[config.mk]
export PLATFORM = asap7
export DESIGN_NAME = store_buffer
export DESIGN_NICKNAME = d
export VERILOG_FILES = /design/src/rtl/store_buffer.sv
export SDC_FILE = /design/constraint.sdc
export NUM_CORES = 1
export LEC_CHECK = 0
export ABC_AREA = 1
export BUFFER_PORTS_ARGS = -buffer_cell BUFx2_ASAP7_75t_R
export CAP_MARGIN = 20
export CORE_MARGIN = 2
export CORE_UTILIZATION = 45
export CORNER = TC
export CTS_CLUSTER_SIZE = 12
export DETAILED_ROUTE_END_ITERATION = 16
export PLACE_DENSITY = 0.67
export SKIP_CTS_REPAIR_TIMING = 1
export SLEW_MARGIN = 40
export SYNTH_ARGS = -nofsm -noshare
export SYNTH_HDL_FRONTEND = slang
export SYNTH_SLANG_ARGS = --single-unit
[constraint.sdc]
# times in ps, capacitances in fF
create_clock -name clk -period 470 [get_ports clk]
set_input_delay 70.5 -clock clk [delete_from_list [all_inputs] [get_ports clk]]
set_output_delay 70.5 -clock clk [all_outputs]
set_load 3 [all_outputs]
[src/rtl/store_buffer.sv]
// Posted-write buffer between the MEM stage and the data-memory write port: in-order FIFO drain
// plus store-to-load forwarding from the youngest queued entry with a matching word address.
module store_buffer #(
  parameter int unsigned DEPTH  = 4,
  parameter int unsigned ADDR_W = 32,
  parameter int unsigned DATA_W = 32
) (
  input  logic                       clk,
  input  logic                       reset,
  input  logic                       st_valid_in,
  input  logic [ADDR_W-1:0]          st_addr_in,
  input  logic [DATA_W-1:0]          st_data_in,
  output logic                       st_ready_out,
  input  logic                       ld_valid_in,
  input  logic [ADDR_W-1:0]          ld_addr_in,
  output logic                       ld_hit_out,
  output logic [DATA_W-1:0]          ld_data_out,
  input  logic                       mem_busy_in,
  output logic                       mem_wr_en_out,
  output logic [ADDR_W-1:0]          mem_wr_addr_out,
  output logic [DATA_W-1:0]          mem_wr_data_out,
  input  logic                       flush_req_in,
  output logic                       empty_out,
  output logic [$clog2(DEPTH):0]     count_out,
  output logic [31:0]                stall_cycles_out
);

  localparam int unsigned PtrW = $clog2(DEPTH);
  localparam int unsigned CntW = PtrW + 1;
  localparam int unsigned TagW = ADDR_W - 2;

  logic [TagW-1:0]   tag_q  [DEPTH];
  logic [TagW-1:0]   tag_d  [DEPTH];
  logic [DATA_W-1:0] data_q [DEPTH];
  logic [DATA_W-1:0] data_d [DEPTH];

  logic [PtrW-1:0] head_q, head_d;
  logic [PtrW-1:0] tail_q, tail_d;
  logic [CntW-1:0] count_q, count_d;
  logic [31:0]     stall_q, stall_d;

  logic            enq;
  logic            drain;
  logic            not_empty;
  logic [PtrW-1:0] fwd_idx;
  logic            unused_addr_lsbs;

  assign unused_addr_lsbs = ^{st_addr_in[1:0], ld_addr_in[1:0]};

  assign not_empty    = (count_q != '0);
  assign st_ready_out = (count_q < CntW'(DEPTH)) && !flush_req_in;
  assign enq          = st_valid_in && st_ready_out;
  // No write may leave the buffer in a cycle where the reset edge is about to discard the queue.
  assign drain        = reset && not_empty && !mem_busy_in;

  assign mem_wr_en_out    = drain;
  assign mem_wr_addr_out  = not_empty ? {tag_q[head_q], 2'b00} : '0;
  assign mem_wr_data_out  = not_empty ? data_q[head_q] : '0;
  assign empty_out        = !not_empty;
  assign count_out        = count_q;
  assign stall_cycles_out = stall_q;

  always_comb begin
    head_d  = head_q;
    tail_d  = tail_q;
    count_d = count_q;
    stall_d = stall_q;
    tag_d   = tag_q;
    data_d  = data_q;

    if (enq) begin
      tag_d[tail_q]  = st_addr_in[ADDR_W-1:2];
      data_d[tail_q] = st_data_in;
      tail_d         = tail_q + PtrW'(1);
    end
    if (drain) begin
      head_d = head_q + PtrW'(1);
    end
    if (enq && !drain) begin
      count_d = count_q + CntW'(1);
    end else if (!enq && drain) begin
      count_d = count_q - CntW'(1);
    end
    if (st_valid_in && !st_ready_out && (stall_q != '1)) begin
      stall_d = stall_q + 32'd1;
    end
  end

  // Walk entries oldest to youngest so the last match (the youngest) wins.
  always_comb begin
    ld_hit_out  = 1'b0;
    ld_data_out = '0;
    fwd_idx     = head_q;
    for (int unsigned i = 0; i < DEPTH; i++) begin
      fwd_idx = head_q + PtrW'(i);
      if (ld_valid_in && (CntW'(i) < count_q) && (tag_q[fwd_idx] == ld_addr_in[ADDR_W-1:2])) begin
        ld_hit_out  = 1'b1;
        ld_data_out = data_q[fwd_idx];
      end
    end
  end

  always_ff @(posedge clk) begin
    if (!reset) begin
      head_q  <= '0;
      tail_q  <= '0;
      count_q <= '0;
      stall_q <= '0;
    end else begin
      head_q  <= head_d;
      tail_q  <= tail_d;
      count_q <= count_d;
      stall_q <= stall_d;
    end
  end

  // Entry payloads need no reset; validity comes from head/count alone.
  always_ff @(posedge clk) begin
    tag_q  <= tag_d;
    data_q <= data_d;
  end

endmodule

==> summary.txt, run 1 <==
Placed design
  • Area after DPL: 426.6 um^2
  • Buffers added on ports: 230
  • Hpwl dp: 7.240 mm
  • RD Place Congestion: 0.6002

Worst setup path
  • Sequence of cells on the critical path: BUFx12f, XNOR2x2, BUFx4f, BUFx6f, AND2x2, OR3x1, NAND2x1, NOR2x1, NAND2x1, NOR2x1, NAND2x2, BUFx12f, NOR3x1, AOI21x1, BUFx2
  • Critical path class: register to primary output
  • Worst stage delay on the critical path: 74 ps
  • Slowest-stage cell, CP: DFFHQNx3
  • Reg2reg setup slack: 42 ps
  • Reg2reg start: stall_cycles_out[0]$_SDFFE_PN0P_
  • Reg2Reg Depth: 12
  • Critical path startpoint: head_q[0]$_SDFFE_PN0P_
  • Worst Setup End Kind: primary output
  • Critical Path AT: 582 ps
  • Critical Path RT: 400 ps
  • CP Buf/Inv Count: 5
  • Reg-to-reg critical path endpoint: stall_cycles_out[6]$_SDFFE_PN0P_
  • CP Launch Type: register
  • Critical path peak fanout: 23
  • Crit path max-delay family: simple AND/OR/NAND/NOR gates

Global routing
  • Vias in the first global route: 26.35k
  • Largest net degree at the start of global routing: 131
  • GRT Overall Usage: 10.09%
  • First-pass GRT wire length: 14.37 mm
  • Final global-route overflow total: 0

Yosys
  • Post-synth top flop: DFFHQNx1
  • Synthesized area: 380.8 um^2
  • Synth async-reset ratio: 0%
  • Post-synth top cells: NOR2x1, AO21x1, NAND2x1
  • Seq/Total Area, Yosys: 21.98%
  • Area contributors post-synth: DFFHQNx1, NOR2x1, AO21x1, NAND2x1, AOI21x1
  • Synth unique cells: 29
  • Synthesized area per cell: 0.1086 um^2
  • Post-Syn Instances: 3,506
  • Top cell type's share of synthesized area: 21.98%
  • Yosys warnings: 1
  • Cell with the most instances after synthesis: NOR2x1
  • Synth Register Bits: 287
  • Cell taking the most area after synthesis: DFFHQNx1

Die
  • Die ar.: 0.001095 mm^2
  • # rows: 107
  • Ports: 237
  • Initial Utilization: 45.45%
  • Die Height: 33.09 um
  • Area of the core: 837.8 um^2
  • Die Width: 33.09 um

Detailed routing
  • Routed vias: 30.38k
  • Post-DRT Antenna Nets: 0
  • Pre-Repair DR Iteration Count: 4
  • Initial DRC count: 410
  • Remaining DRCs: 0
  • Routed len/inst: 2.291 um
  • Routed WL: 9.797 mm
  • Detail-routed via count per cell: 7.102

Finish
  • Final Core Density: 53.76%
  • Design Area, Final: 450.3 um^2
  • # diodes: 0
  • Share of cells above drive strength 1: 25.69%
  • Filler cells: 4,689
  • Syn-to-layout area delta: 18.28%
  • Final Net Count: 4,103

STA
  • Final worst-path cycle share: 138.9%
  • Least-Margin Pin Slew: 209.2 ps
  • Fin. max-slew vios: 0
  • Min cycle time layout: 652.9 ps
  • Endpoints failing setup: 68
  • Slew margin rel.: 34.61%
  • Layout Skew: 8.341 ps
  • Final WS setup: -182.9 ps
  • F_max: 1532 MHz
  • Unrepaired setup endpoints after global routing: true
  • Final hold violations: 0

Worst hold path
  • Hold depth: 3
  • HP Start: st_addr_in[12]
  • Hold WC Path Type: input port to register
  • Hold Path End: tag_q[100]$_DFFE_PP_

Clock network
  • CTS tree: done
  • Clk slew on worst S/H paths: 14 ps
  • Clock net sink count: 287
  • Worst skew pair latency: 101 ps
  • Clock Tree Root: BUFx8
  • Num CTS Buffers: 27
  • H-tree Lvls: 1
  • Clock buffer depth: 3

Run status
  • Status: finished with violations
  • Failing checks: setup timing

Job
  • Max-cap violations: 0

Power
  • Power density over the cells: 8637 mW/mm^2
  • Static leakage: 0.4185 uW
  • Sw Ratio: 39.68%
  • Comb pwr share: 52.1%
  • Peak VDD IR: 4.413 mV
  • Pint: 2346 uW
  • Clock share of power: 17.8%
  • Sequential Power Share: 30.1%
  • Switching pwr: 1543 uW
-- worst min-delay path, delay by kind of cell --
family                 cells  cell delay (ps)
buffers and inverters      2               35
AO/OA/AOI/OAI              1               21
-- how the worst max path moves through the flow --
stage	slack [ps]	cells past startpoint	endpoint
after floorplan	0.7	17	ld_data_out[1]
after global placement	-63	14	ld_data_out[12]
after detailed placement	-63	14	ld_data_out[20]
after CTS	-178	14	ld_data_out[20]
after global routing	-202	16	ld_data_out[28]
final	-183	15	ld_data_out[28]
-- per-stage QoR --
step | power (uW) | worst slack (ps) | cells | hold slack (ps) | setup TNS [ps]
after detailed placement | 3142 | -63.35 | 4147 | 53.57 | -2026
after global placement | 3127 | -62.94 | 4145 | 52.62 | -2015
after global routing | 4026 | -201.6 | 4277 | 2.697 | -10133
after floorplan | 2734 | 0.7157 | 3507 | 51.38 | 0
after CTS | 3829 | -177.9 | 4184 | -15.23 | -9253
final | 3890 | -182.9 | 4277 | 10.30 | -8742
-- logic make-up (layout without fill, tap and decap cells) --
family,Yosys count,after routing,synth area share [%]
DFF,287,287,21.98
AOI/OAI and AO/OA,1078,1078,29.13
xor gates and xnor gates,30,30,1.264
buffers and inverters,426,928,7.168
and+or+nand+nor,1684,1684,40.44
other,1,2,0.01149
-- sequential cells by signal, indices dropped and copies added, names as in the netlist --
signal,count
data_q,128
tail_q,2
stall_cycles_out,32
tag_q,120
count_out,3
head_q,2
-- power by group through the flow --
stage / combinational, uW / clock (uW) / sequential (uW)
4_1_cts: 1960 / 700 / 1170
6_report: 2030 / 690 / 1170
3_5_place_dp: 1950 / 0 / 1190
5_1_grt: 2120 / 726 / 1180
2_1_floorplan: 1560 / 0 / 1170
3_3_place_gp: 1940 / 0 / 1190
-- layer usage --
| layer | track usage [%] | part of all wire, % | up-vias | wire [um] |
|---|---|---|---|---|
| M4 | 2.253 | 9.3 | 209 | 912 |
| M3 | 20.45 | 48 | 1442 | 4721 |
| M6 | 0 | 0 | 0 | 0 |
| M5 | 1.859 | 2.7 | 0 | 261 |
| M7 | 0 | 0 | - | 0 |
| M1 | - | - | 12328 | - |
| M2 | 24.20 | 40 | 16397 | 3902 |
-- cell type report --
type / count / area (um^2) / area share, %
multi-input cells: 2792 / 270.5 / 60.06
repair buffers: 714 / 70.99 / 15.76
well taps: 268 / 7.815 / 1.735
clock inverters: 1 / 0.4374 / 0.09713
inverters: 177 / 7.902 / 1.755
flip-flops and latches: 287 / 83.75 / 18.60
tie cells: 2 / 0.08748 / 0.01943
clock buffers: 36 / 8.879 / 1.972
-- layout by cell type (no fill, tap or decap), types with 2 or more instances in the layout --
cell	count
OAI21x1	214
INVx1	174
DFFHQNx3	2
OR2x2	7
BUFx6f	56
BUFx2	298
OAI22x1	4
NOR3x1	53
AOI211x1	3
DFFHQNx1	285
NAND3x1	35
NOR2x1	892
TIELOx1	2
BUFx10	10
OR3x1	13
AOI21x1	318
BUFx12f	13
NAND2x1	434
BUFx8	5
AND4x1	6
NOR2x2	6
NAND2x2	7
BUFx16f	34
AND2x2	186
AND2x4	2
BUFx4f	13
AO21x2	4
BUFx3	312
XOR2x2	29
AO21x1	503
BUFx24	9
OA21x2	30
AND3x1	43
No activity file was read; power rests on OpenSTA's default activity.
==> inputs of run 2 (changes only) <==
--- a/config.mk
+++ b/config.mk
@@ -11,6 +11,7 @@
 export CORE_MARGIN = 2
 export CORE_UTILIZATION = 45
 export CORNER = TC
+export CTS_BUF_LIST = BUFx8_ASAP7_75t_R
 export CTS_CLUSTER_SIZE = 12
 export DETAILED_ROUTE_END_ITERATION = 16
 export PLACE_DENSITY = 0.67
==> summary.txt, run 2 (synthesis gave the netlist of run 1 again) <==
Run status
  • Status: finished with violations
  • Failing checks: setup timing

Die
  • # rows: 107 (unchanged)
  • Area of the core: 837.8 um^2 (unchanged)
  • Ports: 237 (unchanged)
  • Initial Utilization: 45.45% (unchanged)
  • Die ar.: 0.001095 mm^2 (unchanged)
  • Die Height: 33.09 um (unchanged)
  • Die Width: 33.09 um (unchanged)

Worst setup path
  • Critical path peak fanout: 25 (+8.7%)
  • Sequence of cells on the critical path: BUFx12f, BUFx6f, NAND2x1, OAI21x1, NOR2x1, BUFx3, OAI21x1, NAND2x1, NOR3x1, NAND2x1, NOR2x1, NAND2x2, BUFx12f, NOR3x1, AOI21x1, BUFx2
  • Most common cell on crit path: NAND2x1
  • Critical path class: register to primary output
  • CP Launch Type: register
  • Worst Setup End Kind: primary output
  • Critical Path AT: 576 ps (-7 ps)
  • Worst stage delay on the critical path: 74 ps (about the same)
  • Critical Path RT: 400 ps (about the same)
  • Slowest-stage cell, CP: DFFHQNx3

STA
  • Final WS setup: -176.4 ps (+6.506 ps)
  • Fin Hold WS: 8.462 ps (-1.835 ps)
  • Final worst-path cycle share: 137.5% (-1.4 points)
  • Setup TNS Final: -7820 ps (+922.5 ps)
  • Slew margin rel.: 39.41% (+4.8 points)
  • F_max: 1547 MHz (+1.0%)
  • Layout Skew: 5.394 ps (-2.947 ps)
  • Unrepaired setup endpoints after global routing: true
  • Min cycle time layout: 646.4 ps (-6.506 ps)
  • Final hold violations: 0 (unchanged)
  • Fin. max-slew vios: 0 (unchanged)
  • Least-Margin Pin Slew: 193.9 ps (-15.35 ps)
  • Endpoints failing setup: 65 (-4.4%)

Power
  • Power Total: 3874 uW (-0.39%)
  • Sw Ratio: 39.65% (about the same)
  • Sequential Power Share: 30.2% (about the same)
  • Power density over the cells: 8660 mW/mm^2 (+0.27%)
  • Pint: 2338 uW (-0.36%)
  • Peak VDD IR: 2.484 mV (-44%)
  • Static leakage: 0.4144 uW (-0.98%)
  • Switching pwr: 1536 uW (-0.45%)
  • Comb pwr share: 52.1% (about the same)
  • Clock share of power: 17.7% (about the same)

Detailed routing
  • Initial DRC count: 505 (+23%)
  • Routed WL: 9.833 mm (+0.37%)
  • Routed length on M2: 3.894 mm (-0.21%)
  • M4 wire length: 931 um (+2.1%)
  • Pre-Repair DR Iteration Count: 5 (+1)
  • M3 wire length: 4.715 mm (-0.13%)
  • Remaining DRCs: 0 (unchanged)
  • Routed len/inst: 2.314 um (+1.0%)
  • Routed vias: 30.39k (+0.036%)
  • Detail-routed via count per cell: 7.152 (+0.70%)
  • Post-DRT Antenna Nets: 0 (unchanged)

Finish
  • Share of cells above drive strength 1: 25.04% (-0.65 points)
  • Final Net Count: 4,056 (-1.1%)
  • Most common cell after layout, fill and taps aside: NOR2x1
  • Number of flip-flops in the largest register: 128 (unchanged)
  • Design Area, Final: 447.4 um^2 (-0.66%)
  • Filler cells: 4,682 (-0.15%)
  • # diodes: 0 (unchanged)
  • Most frequent cells in the layout: NOR2x1, AO21x1, NAND2x1
  • Biggest register: data_q
  • Syn-to-layout area delta: 17.50%

Clock network
  • Worst skew pair latency: 87 ps (-14 ps)
  • H-tree Lvls: 2 (+1)
  • Clock Tree Root: BUFx8
  • Clk slew on worst S/H paths: 15 ps (about the same)
  • Num CTS Buffers: 41 (+52%)
  • Clock buffer depth: 3 (unchanged)
  • Clock net sink count: 287 (unchanged)
  • CTS tree: done

Global routing
  • Vias in the first global route: 26.49k (+0.52%)
  • Largest net degree at the start of global routing: 131 (unchanged)
  • GRT Overall Usage: 10.12% (+0.035 points)
  • Final global-route overflow total: 0 (unchanged)
  • First-pass GRT wire length: 14.39 mm (+0.12%)

Placed design
  • Buffers added on ports: 230 (unchanged)
  • Area after DPL: 426.6 um^2 (unchanged)
  • RD Place Congestion: 0.6002 (unchanged)
  • Hpwl dp: 7.240 mm (unchanged)
  • Setup WS pre-CTS: -63.35 ps (unchanged)

Job
  • Max-cap violations: 0 (unchanged)

Worst hold path
  • Hold WC Path Type: input port to register
==> run 2: cell types whose count changed in the layout (fill, tap and decap cells not counted), moves of 3 or more <==
cell,delta
BUFx3,+4
BUFx12f,+6
INVx2,+4
INVx3,+3
INVx1,+7
BUFx8,+52
BUFx6f,-9
BUFx2,-69
BUFx16f,-27
==> run 2: path summary, 6_finish.rpt <==
check                                                          to  slack (ps)                               from  cells past startpoint
worst max-delay path                              ld_data_out[24]        -176             head_q[0]$_SDFFE_PN0P_                     16
worst min-delay path                          tag_q[41]$_DFFE_PP_           8                     st_addr_in[13]                      2
worst max register to register   stall_cycles_out[6]$_SDFFE_PN0P_          46   stall_cycles_out[0]$_SDFFE_PN0P_                     12
worst min register to register  stall_cycles_out[16]$_SDFFE_PN0P_          53  stall_cycles_out[16]$_SDFFE_PN0P_                      1
==> run 2: routing by layer <==
| metal | vias to the layer above | share of wire, % | global-route usage, % |
|---|---|---|---|
| M7 | - | 0 | 0 |
| M6 | 0 | 0 | 0 |
| M5 | 4 | 3.0 | 1.981 |
| M4 | 237 | 9.5 | 2.505 |
| M3 | 1443 | 48 | 20.37 |
| M2 | 16452 | 40 | 24.14 |
| M1 | 12251 | - | - |
==> run 2: worst max-delay path, delay by kind of cell, from the launching register on <==
kind / cells / cell delay, ps
and+or+nand+nor: 8 / 184
DFF: 1 / 74
AOI/OAI and AO/OA: 3 / 50
buffers and inverters: 5 / 129
==> run 2: layout make-up <==
cell class	instances	area, um^2	share of cell area [%]
multi-input combinational	2793	271.0	60.58
tap	268	7.815	1.747
timing repair buffer	652	66.41	14.84
clock inverter	16	0.9623	0.2151
clock buffer	54	9.448	2.112
sequential	287	83.75	18.72
tie	2	0.08748	0.01955
inverter	177	7.902	1.766
==> run 2: power by group through the flow <==
stage          logic [uW]  clock network (uW)  registers, uW
3_5_place_dp         1950                   0           1190
5_1_grt              2110                 723           1180
4_1_cts              1960                 694           1170
3_3_place_gp         1940                   0           1190
6_report             2020                 686           1170
2_1_floorplan        1560                   0           1170
==> run 2: stage by stage <==
| step | utilization, % | cells |
|---|---|---|
| floorplan | - | 3507 |
| global placement | 50.85 | 4145 |
| detailed placement | 50.92 | 4147 |
| CTS | 52.17 | 4217 |
| global route | 53.40 | 4249 |
| finish | 53.40 | 4249 |
==> inputs of run 3 (changes only) <==
--- a/config.mk
+++ b/config.mk
@@ -8,12 +8,12 @@
 export ABC_AREA = 1
 export BUFFER_PORTS_ARGS = -buffer_cell BUFx2_ASAP7_75t_R
 export CAP_MARGIN = 20
-export CORE_MARGIN = 2
+export CORE_MARGIN = 1.2
 export CORE_UTILIZATION = 45
 export CORNER = TC
 export CTS_BUF_LIST = BUFx8_ASAP7_75t_R
-export CTS_CLUSTER_SIZE = 12
 export DETAILED_ROUTE_END_ITERATION = 16
+export GPL_TIMING_DRIVEN = 0
 export PLACE_DENSITY = 0.67
 export SKIP_CTS_REPAIR_TIMING = 1
 export SLEW_MARGIN = 40
==> summary.txt, run 3 (synthesis gave the netlist of run 1 again) <==
Detailed routing
  • Routed WL: 13.15 mm (+34%)
  • M3 wire length: 5.975 mm (+27%)
  • Pre-Repair DR Iteration Count: 4 (-1)
  • M4 wire length: 1.880 mm (+100%)
  • Routed len/inst: 3.203 um (+38%)
  • Routed vias: 32.98k (+8.5%)
  • Routed length on M2: 4.665 mm (+20%)
  • Initial DRC count: 566 (+12%)
  • Remaining DRCs: 0 (unchanged)
  • Detail-routed via count per cell: 8.033 (+12%)
  • Post-DRT Antenna Nets: 0 (unchanged)

Worst setup path
  • CP Launch Type: register
  • Worst Setup End Kind: primary output
  • Critical Path AT: 602 ps (+26 ps)
  • Reg2Reg Depth: 12 (unchanged)
  • Critical path class: register to primary output
  • Reg-to-reg critical path endpoint: stall_cycles_out[1]$_SDFFE_PN0P_
  • Critical path peak fanout: 8 (-68%)
  • Critical Path RT: 400 ps (about the same)
  • Reg2reg setup slack: 28 ps (-17 ps)
  • Reg2reg start: stall_cycles_out[0]$_SDFFE_PN0P_

Die
  • Area of the core: 837.8 um^2 (unchanged)
  • Die Height: 31.49 um (-4.8%)
  • Die Width: 31.49 um (-4.8%)
  • # rows: 107 (unchanged)
  • Die ar.: 991.5 um^2 (-9.4%)
  • Ports: 237 (unchanged)
  • Initial Utilization: 45.45% (unchanged)

Clock network
  • Worst skew pair latency: 88 ps (about the same)
  • H-tree Lvls: 2 (unchanged)
  • Clock net sink count: 287 (unchanged)
  • CTS tree: done
  • Num CTS Buffers: 39 (-4.9%)
  • Clock buffer depth: 3 (unchanged)
  • Clock Tree Root: BUFx8
  • Clk slew on worst S/H paths: 16 ps (about the same)

Global routing
  • Vias in the first global route: 28.02k (+5.8%)
  • Largest net degree at the start of global routing: 12 (-91%)
  • First-pass GRT wire length: 18.11 mm (+26%)
  • GRT Overall Usage: 15.25% (+5.1 points)
  • Final global-route overflow total: 0 (unchanged)

Power
  • Peak VDD IR: 2.727 mV (+9.8%)
  • Power density over the cells: 8697 mW/mm^2 (+0.42%)
  • Static leakage: 0.3741 uW (-9.7%)

Finish
  • # diodes: 0 (unchanged)
  • Syn-to-layout area delta: 11.94%
  • Final Net Count: 3,913 (-3.5%)
  • Number of flip-flops in the largest register: 128 (unchanged)
  • Biggest register: data_q
  • Final Core Density: 50.87% (-2.5 points)
  • Most common cell after layout, fill and taps aside: NOR2x1
  • Most frequent cells in the layout: NOR2x1, AO21x1, NAND2x1
  • Share of cells above drive strength 1: 22.28% (-2.8 points)

STA
  • Final hold violations: 0 (unchanged)
  • Endpoints failing setup: 66 (+1.5%)
  • Slew margin rel.: 67.74% (+28 points)
  • Fin Hold WS: 7.195 ps (-1.267 ps)
  • Unrepaired setup endpoints after global routing: true
  • Layout Skew: 3.621 ps (-1.773 ps)
  • Least-Margin Pin Slew: 103.2 ps (-90.67 ps)
  • Fin. max-slew vios: 0 (unchanged)
  • Final WS setup: -202.4 ps (-25.99 ps)
  • Final worst-path cycle share: 143.1% (+5.5 points)
  • F_max: 1487 MHz (-3.9%)
  • Min cycle time layout: 672.4 ps (+25.99 ps)

Run status
  • Failing checks: setup timing
  • Status: finished with violations

Placed design
  • Hpwl dp: 9.903 mm (+37%)
  • Buffers added on ports: 209 (-9.1%)
  • RD Place Congestion: 0.6841 (+14%)

Job
  • Max-cap violations: 0 (unchanged)

Worst hold path
  • Hold WC Path Type: input port to register
  • HP Start: st_data_in[30]
  • Hold Path End: data_q[62]$_DFFE_PP_
  • Hold depth: 2 (unchanged)
## run 3: cell types whose count changed in the layout (fill, tap and decap cells not counted), moves of 5 or more
cell     change
BUFx8       -14
BUFx12f      -5
BUFx4f      +14
NAND2x1     -11
BUFx6f       +9
BUFx24       -9
BUFx16f      -7
BUFx10      -11
BUFx2       +98
BUFx3      -228
AO21x1       +5
NAND2x2     +11
AO21x2       -5
## run 3: layout make-up
class | count | area [um^2]
sequential | 287 | 83.70
clock inverter | 24 | 1.706
timing repair buffer | 263 | 20.89
clock buffer | 43 | 7.523
multi-input combinational | 2792 | 271.0
tap | 268 | 7.815
inverter | 177 | 7.844
fill | 4825 | 411.6
tie | 2 | 0.08748
buffer | 249 | 25.62
## run 3: per-stage QoR
| step | total power (uW) | TNS, ps | cell area (um^2) | setup WS (ps) | instances |
|---|---|---|---|---|---|
| floorplan | 2734 | 0 | 382.0 | 0.7157 | 3507 |
| global placement | 3007 | -5194 | 405.0 | -134.6 | 3984 |
| detailed placement | 3018 | -5201 | 405.0 | -136.0 | 3984 |
| CTS | 3624 | -12371 | 414.3 | -234.9 | 4051 |
| global route | 3807 | -9118 | 426.2 | -208.1 | 4105 |
| finish | 3707 | -8649 | 426.2 | -202.4 | 4105 |
## run 3: critical path, cell delays in order, from the launching register on
cell	delay [ps]
DFFHQNx2	78
BUFx6f	31
XOR2x2	52
BUFx6f	32
BUFx12f	24
OAI21x1	20
AOI21x1	16
NOR2x1	19
NAND2x1	19
NOR2x1	14
NAND2x1	14
NOR2x1	24
NAND2x2	34
BUFx3	29
BUFx6f	20
OAI21x1	13
NAND2x1	15
AOI21x1	14
BUFx3	24
## run 3: how the worst max path moves through the flow
stage | end | slack, ps | from | cells past startpoint
3_5_place_dp | ld_data_out[16] | -136 | head_q[0]$_SDFFE_PN0P_ | 17
6_report | ld_data_out[29] | -202 | head_q[0]$_SDFFE_PN0P_ | 18
3_3_place_gp | ld_data_out[30] | -135 | head_q[0]$_SDFFE_PN0P_ | 17
5_1_grt | ld_data_out[29] | -208 | head_q[0]$_SDFFE_PN0P_ | 18
4_1_cts | ld_data_out[16] | -235 | head_q[0]$_SDFFE_PN0P_ | 17
2_1_floorplan | ld_data_out[1] | 0.7 | head_q[0]$_SDFFE_PN0P_ | 17
## run 3: power by group
part / total (uW) / internal [uW] / switching (uW)
combinational: 1900 / 805 / 1090
sequential: 1190 / 989 / 200
clock: 619 / 324 / 296
## run 3: metal layers
layer	global-route usage, %	part of all wire (%)
M3	29.52	45
M7	0.02789	0.13
M4	6.012	14
M5	4.142	4.5
M6	0.08700	0.099
M2	34.73	35
